--- config.mk ---
export PLATFORM = asap7
export DESIGN_NAME = side_buf_ctrl_flat
export DESIGN_NICKNAME = d
export VERILOG_FILES = /design/src/rtl/side_buf_if.sv /design/src/rtl/side_buf_ctrl.sv /design/src/flat_wrapper.sv
export SDC_FILE = /design/constraint.sdc
export NUM_CORES = 1
export LEC_CHECK = 0
export BUFFER_PORTS_ARGS = -buffer_cell BUFx4_ASAP7_75t_R
export CELL_PAD_IN_SITES_DETAIL_PLACEMENT = 2
export CELL_PAD_IN_SITES_GLOBAL_PLACEMENT = 2
export CORE_ASPECT_RATIO = 1.25
export CORE_MARGIN = 1
export CORE_UTILIZATION = 39
export CORNER = TC
export CTS_CLUSTER_SIZE = 40
export DETAILED_ROUTE_END_ITERATION = 8
export GPL_TIMING_DRIVEN = 0
export PLACE_DENSITY_LB_ADDON = 0.1
export SYNTH_ARGS = -nofsm -noshare
export SYNTH_HDL_FRONTEND = slang
export SYNTH_SLANG_ARGS = --single-unit
--- constraint.sdc ---
# times in ps, capacitances in fF
create_clock -name clk -period 420 [get_ports clk]
set_input_delay 84 -clock clk [delete_from_list [all_inputs] [get_ports clk]]
set_output_delay 84 -clock clk [all_outputs]
set_load 10 [all_outputs]
--- src/rtl/side_buf_if.sv ---
// Side-buffer bundle: deflected-flit push, router free-slot mask, re-injection result.
interface side_buf_if #(
    parameter int unsigned FLIT_W = 32
);
    logic              push_vld;
    logic [FLIT_W-1:0] push_flit;
    logic [3:0]        free_vec;
    logic              full;
    logic              redirect_gnt;
    logic [1:0]        rand_num;
    logic              reinj_vld;
    logic [3:0]        reinj_chnl;
    logic [FLIT_W-1:0] reinj_flit;
    logic              ovf_err;

    modport master (
        output push_vld, push_flit, free_vec,
        input  full, redirect_gnt, rand_num, reinj_vld, reinj_chnl, reinj_flit, ovf_err
    );

    modport slave (
        input  push_vld, push_flit, free_vec,
        output full, redirect_gnt, rand_num, reinj_vld, reinj_chnl, reinj_flit, ovf_err
    );
endinterface

--- src/rtl/side_buf_ctrl.sv ---
// Deflection side buffer: circular FIFO with round-robin re-injection into free router slots.
// Define SIDE_BUF_STARVE_EN to add the starvation counter and forced random redirect.
module side_buf_ctrl #(
    parameter int unsigned DEPTH     = 4,
    parameter int unsigned STARVE_TH = 8,
    parameter int unsigned FLIT_W    = 32
) (
    input  logic     clk,
    input  logic     reset,
    side_buf_if.slave bus
);
    localparam int unsigned PW = $clog2(DEPTH);

    typedef logic [FLIT_W-1:0] flit_int_t;

    if (DEPTH < 2 || (DEPTH & (DEPTH - 1)) != 0 || STARVE_TH < 1 || STARVE_TH > 255) begin : g_param_check
        $error("side_buf_ctrl: DEPTH must be a power of two >= 2 and STARVE_TH in 1..255");
    end

    flit_int_t     mem [DEPTH];
    logic [PW-1:0] rd_ptr;
    logic [PW-1:0] wr_ptr;
    logic [PW:0]   count;
    logic [1:0]    rr;
    logic [7:0]    lfsr;
    logic          ovf;

    logic          full;
    logic          empty;
    logic          any_free;
    logic          push_ok;
    logic          pop;
    logic          redirect;
    logic          found;
    logic [1:0]    cand;
    logic [1:0]    pick_idx;

    assign full     = (count == (PW + 1)'(DEPTH));
    assign empty    = (count == '0);
    assign any_free = |bus.free_vec;
    assign push_ok  = bus.push_vld & ~full;
    assign pop      = ~empty & (any_free | redirect);

`ifdef SIDE_BUF_STARVE_EN
    logic [7:0] starve_cnt;

    assign redirect = ~empty & ~any_free & (starve_cnt == 8'(STARVE_TH));

    // Redirect always pops, so the counter never runs past STARVE_TH.
    always_ff @(posedge clk or posedge reset) begin
        if (reset) begin
            starve_cnt <= '0;
        end else if (pop || empty) begin
            starve_cnt <= '0;
        end else if (!any_free) begin
            starve_cnt <= starve_cnt + 8'd1;
        end
    end
`else
    assign redirect = 1'b0;
`endif

    // First free slot at or above rr, wrapping 3 -> 0.
    always_comb begin
        found    = 1'b0;
        pick_idx = '0;
        cand     = '0;
        for (int unsigned i = 0; i < 4; i++) begin
            cand = rr + 2'(i);
            if (!found && bus.free_vec[cand]) begin
                found    = 1'b1;
                pick_idx = cand;
            end
        end
    end

    always_comb begin
        bus.reinj_vld  = pop;
        bus.reinj_chnl = '0;
        bus.reinj_flit = '0;
        if (pop) begin
            bus.reinj_flit = mem[rd_ptr];
            bus.reinj_chnl = redirect ? (4'b0001 << bus.rand_num) : (4'b0001 << pick_idx);
        end
    end

    assign bus.full         = full;
    assign bus.redirect_gnt = redirect;
    assign bus.rand_num     = lfsr[1:0];
    assign bus.ovf_err      = ovf;

    always_ff @(posedge clk or posedge reset) begin
        if (reset) begin
            rd_ptr <= '0;
            wr_ptr <= '0;
            count  <= '0;
            rr     <= '0;
            ovf    <= 1'b0;
            lfsr   <= 8'hA5;
        end else begin
            lfsr  <= {lfsr[6:0], lfsr[7] ^ lfsr[5] ^ lfsr[4] ^ lfsr[3]};
            count <= count + (PW + 1)'(push_ok) - (PW + 1)'(pop);
            if (push_ok) begin
                wr_ptr <= wr_ptr + 1'b1;
            end
            if (pop) begin
                rd_ptr <= rd_ptr + 1'b1;
            end
            if (pop && !redirect) begin
                rr <= pick_idx + 2'd1;
            end
            if (bus.push_vld && full) begin
                ovf <= 1'b1;
            end
        end
    end

    // Payload storage needs no reset; pointers define what is valid.
    always_ff @(posedge clk) begin
        if (push_ok) begin
            mem[wr_ptr] <= bus.push_flit;
        end
    end
endmodule

--- src/flat_wrapper.sv ---
// flat-port wrapper written by rule: the top's interface ports become plain ports
module side_buf_ctrl_flat 
#(
    parameter int unsigned DEPTH     = 4,
    parameter int unsigned STARVE_TH = 8,
    parameter int unsigned FLIT_W    = 32
)
  (clk, reset, bus_push_vld, bus_push_flit, bus_free_vec, bus_full, bus_redirect_gnt, bus_rand_num, bus_reinj_vld, bus_reinj_chnl, bus_reinj_flit, bus_ovf_err);
  side_buf_if #(.FLIT_W(FLIT_W)) bus_i ();
  input  logic clk;
  input  logic reset;
  input wire logic [$bits(bus_i.push_vld)-1:0] bus_push_vld;
  input wire logic [$bits(bus_i.push_flit)-1:0] bus_push_flit;
  input wire logic [$bits(bus_i.free_vec)-1:0] bus_free_vec;
  output wire logic [$bits(bus_i.full)-1:0] bus_full;
  output wire logic [$bits(bus_i.redirect_gnt)-1:0] bus_redirect_gnt;
  output wire logic [$bits(bus_i.rand_num)-1:0] bus_rand_num;
  output wire logic [$bits(bus_i.reinj_vld)-1:0] bus_reinj_vld;
  output wire logic [$bits(bus_i.reinj_chnl)-1:0] bus_reinj_chnl;
  output wire logic [$bits(bus_i.reinj_flit)-1:0] bus_reinj_flit;
  output wire logic [$bits(bus_i.ovf_err)-1:0] bus_ovf_err;
  assign bus_i.push_vld = bus_push_vld;
  assign bus_i.push_flit = bus_push_flit;
  assign bus_i.free_vec = bus_free_vec;
  assign bus_full = bus_i.full;
  assign bus_redirect_gnt = bus_i.redirect_gnt;
  assign bus_rand_num = bus_i.rand_num;
  assign bus_reinj_vld = bus_i.reinj_vld;
  assign bus_reinj_chnl = bus_i.reinj_chnl;
  assign bus_reinj_flit = bus_i.reinj_flit;
  assign bus_ovf_err = bus_i.ovf_err;
  side_buf_ctrl #(.DEPTH(DEPTH), .STARVE_TH(STARVE_TH), .FLIT_W(FLIT_W)) u_core (.clk(clk), .reset(reset), .bus(bus_i));
endmodule
======== Yosys cells after proc, flatten, opt, wreduce, memory -nomap -nowiden ========
Memory sizes are Yosys's and may differ from the RTL's.
Index checks and enable logic that the tools add are counted.
operators by class
  order comparisons ....................... 4
  reduce and logical (&&, ||, !) cells .... 9
  muxes and demuxes ....................... 19
  shift operators ......................... 1
  eq/ne operators ......................... 1
  bitwise logic cells ..................... 7
  $add $sub $neg .......................... 8
operators with widths
  cell                                                                          number
  32-bit 2-to-1 mux                                                             1
  2-bit by 3-bit less-than comparator with 1-bit output, second input constant  4
  1-bit 2-to-1 mux                                                              9
  2-bit by 1-bit adder with 2-bit output, second input constant                 4
  1-bit binary-select mux with 2-bit select                                     4
  2-bit 2-to-1 mux                                                              4
  2-bit adder, second input constant                                            2
  1-bit logical AND                                                             4
  4-bit 2-to-1 mux                                                              1
  4-bit OR reduction                                                            1
  1-bit by 2-bit << shifter with 4-bit output, first input constant             1
  3-bit by 1-bit adder with 3-bit output                                        1
  3-bit == test, second input constant                                          1
  1-bit logical NOT                                                             3
  3-bit logical NOT                                                             1
  3-bit by 1-bit subtractor with 3-bit output                                   1
  1-bit bitwise XOR                                                             3
  1-bit bitwise AND                                                             2
  1-bit inverter                                                                2
storage, ports and cells
  memory bits (writable) .................. 128
  memories ................................ 1
  output and inout port bits .............. 42
  bits in registers ....................... 18
  word-level logic and storage cells ...... 56
memories
  memory      depth  bits a word  read ports  clocked after Yosys merged registers in  write ports  line                 text
  u_core.mem  4      32           1           0                                        1            side_buf_ctrl.sv:20  flit_int_t mem [DEPTH];

======== Depth between registers and ports, before layout ========
Gate-level depths: netlist of run 1.
  depth in word-level cells ............... 14
  depth in mapped cells ................... 9
  gate-level depth less buffers ........... 9

======== Worst setup path after synthesis of run 1 ========
Ideal clock, no wire load.
  path type ............................... input to output
  from .................................... in bus_free_vec[1]
  to ...................................... out bus_reinj_flit[0]
  stages on the path ...................... 6
  path buffers ............................ 2
  arrival time ............................ 274.6 ps
  path slack .............................. 61.4 ps
  data required time ...................... 336.0 ps
  cells stage by stage .................... OR4x1 OAI21x1 INVx2 BUFx3 BUFx4f OA21x2
on the way
  cells in the longest elaborated chain, start to end .. 3
ends and longest elaborated chain
  what                line                 text
  start: declaration  flat_wrapper.sv:14   input wire logic [$bits(bus_i.free_vec)-1:0] bus_free_vec;
  4-bit OR reduction  side_buf_ctrl.sv:40  assign any_free = |bus.free_vec;
  1-bit bitwise AND   side_buf_ctrl.sv:42  assign pop = ~empty & (any_free | redirect);
  net bus_reinj_vld   flat_wrapper.sv:18   output wire logic [$bits(bus_i.reinj_vld)-1:0] bus_reinj_vld;
  32-bit 2-to-1 mux   side_buf_ctrl.sv:81  if (pop) begin
  end: declaration    flat_wrapper.sv:20   output wire logic [$bits(bus_i.reinj_flit)-1:0] bus_reinj_flit;
The timed path passes the listed nets, and every way through them passes these cells.

======== Worst setup path after layout of run 1 ========
  from .................................... reg u_core.rd_ptr[0]
  to ...................................... out bus_reinj_flit[31]
on the way
  cells in the longest elaborated chain, start to end .. 2
ends and longest elaborated chain
  what                      line                  text
  start: declaration        side_buf_ctrl.sv:21   logic [PW-1:0] rd_ptr;
  start signal: assignment  side_buf_ctrl.sv:107  rd_ptr <= rd_ptr + 1'b1;
  memory read 4 x 32 bit    n/a
  32-bit 2-to-1 mux         side_buf_ctrl.sv:81
No other way between the ends.

==> results of run 1 <==
registers in the layout, summed over array words and instances (netlist names):
| register | count |
|---|---|
| u_core.rr | 2 |
| u_core.mem | 128 |
| u_core.lfsr | 8 |
| u_core.bus.ovf_err | 1 |
| u_core.count | 3 |
| u_core.rd_ptr | 2 |
| u_core.wr_ptr | 2 |
critical path: cells and delay by family (launching register included):
family	cells	cell delay [ps]
buffers and inverters	4	120
AOI/OAI and AO/OA	2	60
DFF	1	56
layout make-up:
cell class / count / area, um2 / share of cell area (%)
multi-input cells: 459 / 45.4 / 37.5
flip-flops and latches: 146 / 44.1 / 36.5
repair buffers: 92 / 9.33 / 7.71
plain buffers: 56 / 7.67 / 6.34
clock buffers: 25 / 5.44 / 4.49
well taps: 132 / 3.85 / 3.18
inverters: 86 / 3.78 / 3.12
tie cells: 19 / 0.831 / 0.687
clock inverters: 7 / 0.612 / 0.506
kinds of logic after synthesis:
logic type / after synthesis / synth area share (%)
AO/OA/AOI/OAI: 239 / 24.9
XOR/XNOR: 10 / 1.63
buffers and inverters: 142 / 10.6
AND/OR/NAND/NOR: 209 / 18.6
other: 2 / 0.0873
adder cells (fa/ha/maj): 1 / 0.204
flip-flops: 146 / 44.0
routing by layer:
layer | share of wire, % | vias up
M1 | - | 2667
M2 | 38 | 3958
M3 | 55 | 269
M4 | 5.3 | 62
M5 | 2.3 | 0
M6 | 0 | 0
M7 | 0 | -
metrics by stage:
stage	total power [mW]	hold slack, ps	util [%]	setup slack [ps]
floorplan	2.33	46.6	-	61.4
global placement	2.66	48.1	44.3	-7.75
detailed placement	2.69	50.0	44.3	-10.4
CTS	3.17	26.5	47.0	0.108
global route	3.28	24.1	47.5	-1.91
finish	3.18	29.6	47.5	8.01
synthesized netlist by cell type:
cell type	n	share of area, %
AND2x2	2	0.17
AND3x1	5	0.44
AND3x4	1	0.20
AO21x1	45	3.9
AO21x2	84	8.6
AO221x1	2	0.29
AOI21x1	1	0.12
AOI22x1	1	0.15
BUFx12f	12	3.1
BUFx2	24	1.7
BUFx3	16	1.4
BUFx4f	1	0.12
BUFx6f	3	0.44
DFFASRHQNx1	18	6.8
DFFHQNx1	128	37
FAx1	1	0.20
INVx1	85	3.7
INVx2	1	0.058
NAND2x1	66	5.8
NAND2x2	2	0.29
NOR2x1	129	11
NOR3x1	1	0.16
OA211x2	65	7.6
OA21x2	37	3.8
OA22x2	1	0.15
OAI21x1	3	0.35
OR3x1	1	0.087
OR4x1	2	0.20
TIEHIx1	1	0.044
TIELOx1	1	0.044
XNOR2x1	2	0.35
XNOR2x2	6	0.96
XOR2x2	2	0.32
final timing paths:
path	cells after the start	start	end	slack, ps
worst max-delay path	6	u_core.rd_ptr[0]	bus_reinj_flit[31]	8
worst min-delay path	2	bus_push_vld	u_core.bus.ovf_err	30
worst max register to register	8	u_core.count[0]	u_core.mem[2][21]	120
worst min register to register	1	u_core.lfsr[6]	u_core.lfsr[7]	45
max in group asynchronous	2	reset	u_core.lfsr[2]	295
min in group asynchronous	2	reset	u_core.lfsr[4]	45
power by group through the flow:
stage / Combinational (mW) / Clock (mW) / Sequential, mW
2_1_floorplan: 1.39 / 0 / 0.934
3_3_place_gp: 1.72 / 0 / 0.945
3_5_place_dp: 1.74 / 0 / 0.951
4_1_cts: 1.78 / 0.454 / 0.934
5_1_grt: 1.86 / 0.466 / 0.946
6_report: 1.79 / 0.451 / 0.933
timing repair:
item                                    CTS  global route
endpoints found under the hold margin     0             0
setup buffers                             5             8
endpoints found under the setup margin   35            32
pin swaps                                 2             1
resized for setup                        27            10
==> results.md, run 1 <==
- Diodes inserted: 0
- DIE HEIGHT: 19.9 um
- Initial Utilization: 39.3%
- Largest net degree at the start of global routing: 19
- M4 Usage GRT: 2.31%
- Worst-margin pin slew: 171 ps
- Placed Area: 113 um2
- Number of global-route vias before repair: 7,132
- Relative slew slack: 46.5%
- Max IR drop VDD: 5.67 mV
- Synth unique cells: 33
- Row count: 66
- Die ar.: 326 um2
- Fin crit period: 412 ps
- Crit-path cells: BUFx2, BUFx6f, BUFx6f, OA211x2, OA21x2, BUFx4
- Number of DRC markers in iteration 0: 128
- Slowest library cell on the worst path: DFFASRHQNx1
- Die Span X: 16.3 um
- Post-layout instance area: 121 um2
- Slew Viols, Final: 0
- Cts bufs inserted: 17
- Combinational fraction of design power: 56.4%
- Port-buffer cells: 79
- First-pass GRT wire length: 3960 um
- GR Util M2: 20.9%
- Leak Pwr: 106 nW
- Critical Path Sink Type: output port
- Top Usage Layer GRT: M3
- Io pins: 81
- Worst EP arrival: 328 ps
- #FFs+latches synth: 146
- Clock skew: 5.67 ps
- Seq pwr share: 29.4%
- FILL cells: 1,614
- Worst EP required: 336 ps
- Sw frac: 40.1%
- Final nets: 917
- Worst Path Max Fanout: 10
- Max Cap Viol: 0
- Int Pwr: 1.90 mW
- Final Setup Violations: 0
- Final hold violation count: 0
- CTS tree: built
- GR Util All Layers: 10.1%
- Area Overhead vs Synth: 20.7%
- RSZ-0062 raised after global routing: true
- GPL Wtd Cong: 0.546
- Fraction of layout cells with a size suffix above 1: 42.8%
- Area of the mapped netlist: 100 um2
- Syn Area/Cell: 0.134 um2
- Seq/Total Area, Yosys: 44.0%
- Power Dens Cells: 26,300 nW/um2
- DRC: 0
- Critical Path Start Type: register
- M2 wire length: 995 um
- Max Freq: 2.43 GHz
- M4 WL: 139 um
- Ys Warns: 1
- Most frequent cells in the layout: NOR2x1 (129), DFFHQNx1 (128), INVx1 (85)
- Crit path kind: reg2out
- Hold Path Class: in2reg
- Via count: 6,956
- Vias per inst: 6.81
- M3 routed wirelength: 1450 um
- Grt total ovfl: 0
- Net Switching: 1.28 mW
- Antenna Nets Post-Route: 0
- Crit-path max cell delay: 56 ps
- Clock power frac: 14.2%
- Period utilisation layout: 98.1%
- Layout Cells excl Fill: 1,022
- Sink Count: 146
- Commonest non-fill, non-tap cell in the layout: NOR2x1
- Outcome: finished clean
- Clock transition at the registers of the reported paths: 17 ps
- Core area: 255 um2
- Drt first pass iters: 4
- Most frequent cell on the critical path: BUFx6f
- DR WL/cell: 2.59 um
- Cells after Synth: 749
- CTS max path bufs: 2
- Clk Latency, worst-skew pair: 86 ps
- Routed WL: 2640 um
- GRT M3 Usage: 23.0%
- Hold-fix buffer count after cts: 0
- DP HPWL: 1840 um
- Htree depth: 4
- Clk root buf: BUFx4
- Inst Count DP: 977
- Setup_tns: 0 ps
Power figures use the tool's default switching activity.
==> inputs of run 2 (changes only) <==
--- a/config.mk
+++ b/config.mk
@@ -9,7 +9,7 @@
 export CELL_PAD_IN_SITES_DETAIL_PLACEMENT = 2
 export CELL_PAD_IN_SITES_GLOBAL_PLACEMENT = 2
 export CORE_ASPECT_RATIO = 1.25
-export CORE_MARGIN = 1
+export CORE_MARGIN = 3
 export CORE_UTILIZATION = 39
 export CORNER = TC
 export CTS_CLUSTER_SIZE = 40
==> results.md, run 2 (synthesized netlist as in run 1, its figures left out) <==
- Max IR drop VDD: 5.55 mV
- Top Usage Layer GRT: M3
- Sink Count: 146
- Number of DRC markers in iteration 0: 113
- Most frequent cells in the layout: NOR2x1 (129), DFFHQNx1 (128), INVx1 (85)
- Antenna Nets Post-Route: 0
- Critical path buffer and inverter count: 4
- Drt first pass iters: 4
- Die Span X: 20.3 um
- Largest delay share family, worst path: buffers and inverters
- Top Registers: u_core.mem (128), u_core.lfsr (8), u_core.count (3)
- Clock transition at the registers of the reported paths: 16 ps
- GR Util All Layers: 7.05%
- Setup WS post-layout: 8.15 ps
- Worst EP arrival: 328 ps
- Total power: 3.21 mW
- Critical Path Sink Type: output port
- Port-buffer cells: 79
- Sw frac: 40.2%
- Crit-path cells: NAND2x2, OAI21x1, INVx2, BUFx6f, BUFx12f, OA21x2, BUFx4
- Routed WL: 2860 um
- DRC: 0
- Core Util, Final: 48.4%
- Placement Setup Slack: -9.21 ps
- Clk root buf: BUFx4
- Cts bufs inserted: 17
- Hold Path Depth: 2
- Final Setup Violations: 0
- CTS tree: built
- Clk Latency, worst-skew pair: 87 ps
- Final hold violation count: 0
- DR WL/cell: 2.80 um
- Io pins: 81
- Worst EP required: 336 ps
- Clock power frac: 14.4%
- Hold Path Class: in2reg
- FILL cells: 1,599
- Net Switching: 1.29 mW
- Max Freq: 2.43 GHz
- Diodes inserted: 0
- DIE HEIGHT: 23.9 um
- DP HPWL: 2020 um
- Fin crit period: 412 ps
- Seq pwr share: 29.1%
- Clock skew: 7.75 ps
- Row count: 65
- Crit path kind: reg2out
- First-pass GRT wire length: 4170 um
- Max reg flops: 128
- Final nets: 918
- Int Pwr: 1.92 mW
- Core area: 251 um2
- Reg2Reg Capture Point: u_core.count[2]
- Power Dens Cells: 26,400 nW/um2
- Reg2Reg Depth: 10
- Via count: 6,957
- Relative slew slack: 44.3%
- Fraction of layout cells with a size suffix above 1: 42.9%
- Worst hold start: bus_push_vld
- Slowest library cell on the worst path: DFFASRHQNx1
- Setup slack, reg-to-reg: 110 ps
- Vias per inst: 6.81
- WHS Endpoint: u_core.bus.ovf_err
- Worst r2r src: u_core.count[0]
- Grt total ovfl: 0
- Initial Utilization: 39.9%
- Period utilisation layout: 98.1%
- GRT M3 Usage: 15.6%
- Htree depth: 4
- Die ar.: 487 um2
- CTS max path bufs: 2
- Slew Viols, Final: 0
- Crit-path max cell delay: 71 ps
- Largest net degree at the start of global routing: 19
- Commonest non-fill, non-tap cell in the layout: NOR2x1
- Worst Path Max Fanout: 10
- M4 Usage GRT: 2.47%
- Hold WS: 27.1 ps
- Critical Path Start Type: register
- Leak Pwr: 107 nW
- Area Overhead vs Synth: 21.3%
- Max Cap Viol: 0
- Biggest register: u_core.mem
- Combinational fraction of design power: 56.5%
- Outcome: finished clean
- GPL Wtd Cong: 0.523
- Worst-margin pin slew: 178 ps
- Number of global-route vias before repair: 7,129
- GR Util M2: 13.9%
==> run 2: cell count changes in the layout (fill, tap and decap cells not counted), moves of 3 or more <==
| cell | delta |
|---|---|
| BUFx4f | +3 |
| BUFx3 | +5 |
| BUFx10 | -5 |
| BUFx12f | +3 |
| BUFx6f | -5 |
==> run 2: worst register-to-register path: cells and delay by family, from the launching register on <==
family	cells	stage delay (ps)
buf+inv	2	35
flops	1	69
simple gates	3	55
compound gates	2	40
fa+ha+maj	1	23
xor+xnor	2	69
==> run 2: power groups by stage <==
stage                     Clock, mW  Sequential, mW  Combinational [mW]
after global placement            0           0.945                1.73
after global routing          0.480           0.946                1.89
after floorplan                   0           0.934                1.39
after detailed placement          0           0.952                1.75
after CTS                     0.466           0.935                1.79
final                         0.463           0.933                1.81
==> run 2: worst max path at each step <==
stage / start / to / slack [ps] / cells after the start
floorplan: bus_free_vec[1] / bus_reinj_flit[0] / 61 / 6
detailed placement: bus_free_vec[0] / bus_reinj_flit[24] / -9 / 8
global placement: bus_free_vec[0] / bus_reinj_flit[24] / -7 / 8
CTS: u_core.count[1] / bus_reinj_flit[24] / 0.4 / 7
global route: u_core.count[0] / bus_reinj_flit[4] / -8 / 7
finish: u_core.count[0] / bus_reinj_flit[25] / 8 / 7
==> run 2: timing repair <==
action / CTS / global route
gates resized for setup: 28 / 18
setup endpoints to repair: 35 / 32
hold buffers: 0 / 0
pin swaps: 2 / 1
setup buffers: 5 / 9
==> run 2: final cells by class <==
| type | count | area (um2) | area share (%) |
|---|---|---|---|
| Sequential cell | 146 | 44.1 | 36.3 |
| Buffer | 56 | 8.09 | 6.66 |
| Timing Repair Buffer | 93 | 9.33 | 7.67 |
| Clock inverter | 7 | 0.627 | 0.516 |
| Tie cell | 19 | 0.831 | 0.684 |
| Tap cell | 130 | 3.79 | 3.12 |
| Multi-Input combinational cell | 459 | 45.4 | 37.3 |
| Inverter | 86 | 3.78 | 3.11 |
| Clock buffer | 25 | 5.61 | 4.62 |
==> run 2: routing by layer <==
layer  wire, um  vias to the layer above  share of wire, %
M7            0                        -                 0
M6            0                        0                 0
M5           99                        0               3.5
M4          198                       62               6.9
M3         1490                      266                52
M2         1070                     3959                38
M1            -                     2670                 -
==> run 2: stage by stage <==
stage          instance area, um2  TNS, ps  instances
2_1_floorplan                 101        0        766
3_3_place_gp                  113    -83.6        975
3_5_place_dp                  113     -155        975
4_1_cts                       120        0       1012
5_1_grt                       122     -168       1021
6_report                      122        0       1021
==> inputs of run 3 (changes only) <==
--- a/config.mk
+++ b/config.mk
@@ -9,8 +9,7 @@
 export CELL_PAD_IN_SITES_DETAIL_PLACEMENT = 2
 export CELL_PAD_IN_SITES_GLOBAL_PLACEMENT = 2
 export CORE_ASPECT_RATIO = 1.25
-export CORE_MARGIN = 3
-export CORE_UTILIZATION = 39
+export CORE_UTILIZATION = 30
 export CORNER = TC
 export CTS_CLUSTER_SIZE = 40
 export DETAILED_ROUTE_END_ITERATION = 8
==> results.md, run 3 (synthesized netlist as in run 1, its figures left out) <==
- CTS max path bufs: 2
- FILL cells: 1,864
- Grt total ovfl: 0
- Relative slew slack: 42.7%
- Crit path kind: reg2out
- Number of DRC markers in iteration 0: 82
- Outcome: finished clean
- Max Cap Viol: 0
- Post-layout instance area: 122 um2
- Htree depth: 4
- Cts bufs inserted: 17
- M3 routed wirelength: 1490 um
- Leak Pwr: 107 nW
- First-pass GRT wire length: 4180 um
- Max Freq: 2.45 GHz
- Final hold violation count: 0
- Critical Path Sink Type: output port
- Top Registers: u_core.mem (128), u_core.lfsr (8), u_core.count (3)
- Clk root buf: BUFx4
- Worst EP arrival: 325 ps
- Final Setup Violations: 0
- Row count: 75
- Worst-margin pin slew: 183 ps
- Critical path launch point: u_core.rd_ptr[1]
- Io pins: 81
- Via count: 6,924
- Commonest non-fill, non-tap cell in the layout: NOR2x1
- Number of global-route vias before repair: 7,045
- Largest net degree at the start of global routing: 19
- Core area: 330 um2
- GR Util All Layers: 8.45%
- Power Dens Cells: 26,100 nW/um2
- Period utilisation layout: 97.3%
- Worst hold start: bus_push_flit[20]
- Hold-fix buffer count after cts: 0
- Vias per inst: 6.70
- Diodes inserted: 0
- Fraction of layout cells with a size suffix above 1: 42.4%
- Routed WL: 2840 um
- Final nets: 911
- Clk Latency, worst-skew pair: 88 ps
- Slew Viols, Final: 0
- Biggest register: u_core.mem
- Fin crit period: 409 ps
- Max IR drop VDD: 9.35 mV
- Total power: 3.20 mW
- Die ar.: 412 um2
- DP HPWL: 1960 um
- Worst EP required: 336 ps
- Setup_tns: 0 ps
- Port-buffer cells: 79
- Worst Path Max Fanout: 10
- Critical Path Start Type: register
- Area Overhead vs Synth: 21.9%
- Sink Count: 146
- DIE HEIGHT: 22.4 um
- M4 WL: 124 um
- M2 wire length: 1170 um
- Drt first pass iters: 4
- Hold Path Class: in2reg
- CTS tree: built
- Die Span X: 18.3 um
- Worst r2r src: u_core.count[1]
- Initial Utilization: 30.4%
- Most frequent cells in the layout: NOR2x1 (129), DFFHQNx1 (128), INVx1 (85)
- Max reg flops: 128
- Highest routed layer: M5
- DRC: 0
- Clock transition at the registers of the reported paths: 16 ps
- Clock skew: 5.86 ps
- Antenna Nets Post-Route: 0
- Placed Area: 113 um2
- DR WL/cell: 2.74 um
- GPL Wtd Cong: 0.569
[run 3: cell types whose count changed in the layout (fill, tap and decap cells not counted), moves of 3 or more]
cell	delta
BUFx4f	+21
BUFx4	-18
BUFx3	-8
BUFx10	+5
BUFx12f	+5
BUFx2	-4
BUFx24	-3
BUFx6f	-3
[run 3: worst max-delay path: stages (launching register included)]
cell	delay, ps
DFFASRHQNx1	75
BUFx6f	29
BUFx3	28
OA211x2	44
OA21x2	24
BUFx4	35
[run 3: final cells by class]
type / instances / area (um2) / area share [%]
well taps: 150 / 4.37 / 3.58
clock inverters: 7 / 0.846 / 0.692
flip-flops and latches: 146 / 44.1 / 36.1
multi-input cells: 459 / 45.4 / 37.1
repair buffers: 86 / 8.98 / 7.35
tie cells: 19 / 0.831 / 0.680
plain buffers: 56 / 8.85 / 7.24
inverters: 86 / 3.78 / 3.09
clock buffers: 25 / 5.06 / 4.14
[run 3: what timing repair did]
action                     CTS  global route
setup buffers                6             1
setup endpoints to repair   35            32
resized for setup           36            39
gates cloned                 0             0
pin swaps                    2             1
[run 3: final timing paths]
kind	end	cells past startpoint	slack, ps
setup / recovery	bus_reinj_flit[20]	5	11
hold / removal	u_core.mem[3][20]	2	28
setup reg to reg	u_core.count[2]	10	113
hold reg to reg	u_core.lfsr[7]	1	45
max in group asynchronous	u_core.lfsr[2]	2	289
min in group asynchronous	u_core.rd_ptr[0]	2	46
[run 3: per-stage QoR]
step	util, %	setup slack, ps	std cells	hold WS [ps]
after global placement	34.3	-9.66	995	47.7
after global routing	37.0	-0.669	1034	20.9
after detailed placement	34.3	-13.6	995	48.7
after CTS	36.6	-0.605	1033	24.3
after floorplan	-	61.4	766	46.6
final	37.0	11.3	1034	27.8
[run 3: report_power, final]
part           total (mW)  internal [mW]  switching [mW]
combinational        1.83          0.868           0.963
clock               0.432          0.257           0.175
sequential          0.933          0.775           0.158
total                3.20           1.90            1.30
[run 3: metal layers]
metal  up-vias  global-route usage [%]
M2        3966                    17.8
M7           -                       0
M4          54                    2.16
M6           0                       0
M1        2657                       -
M3         247                    18.7
M5           0                    2.17
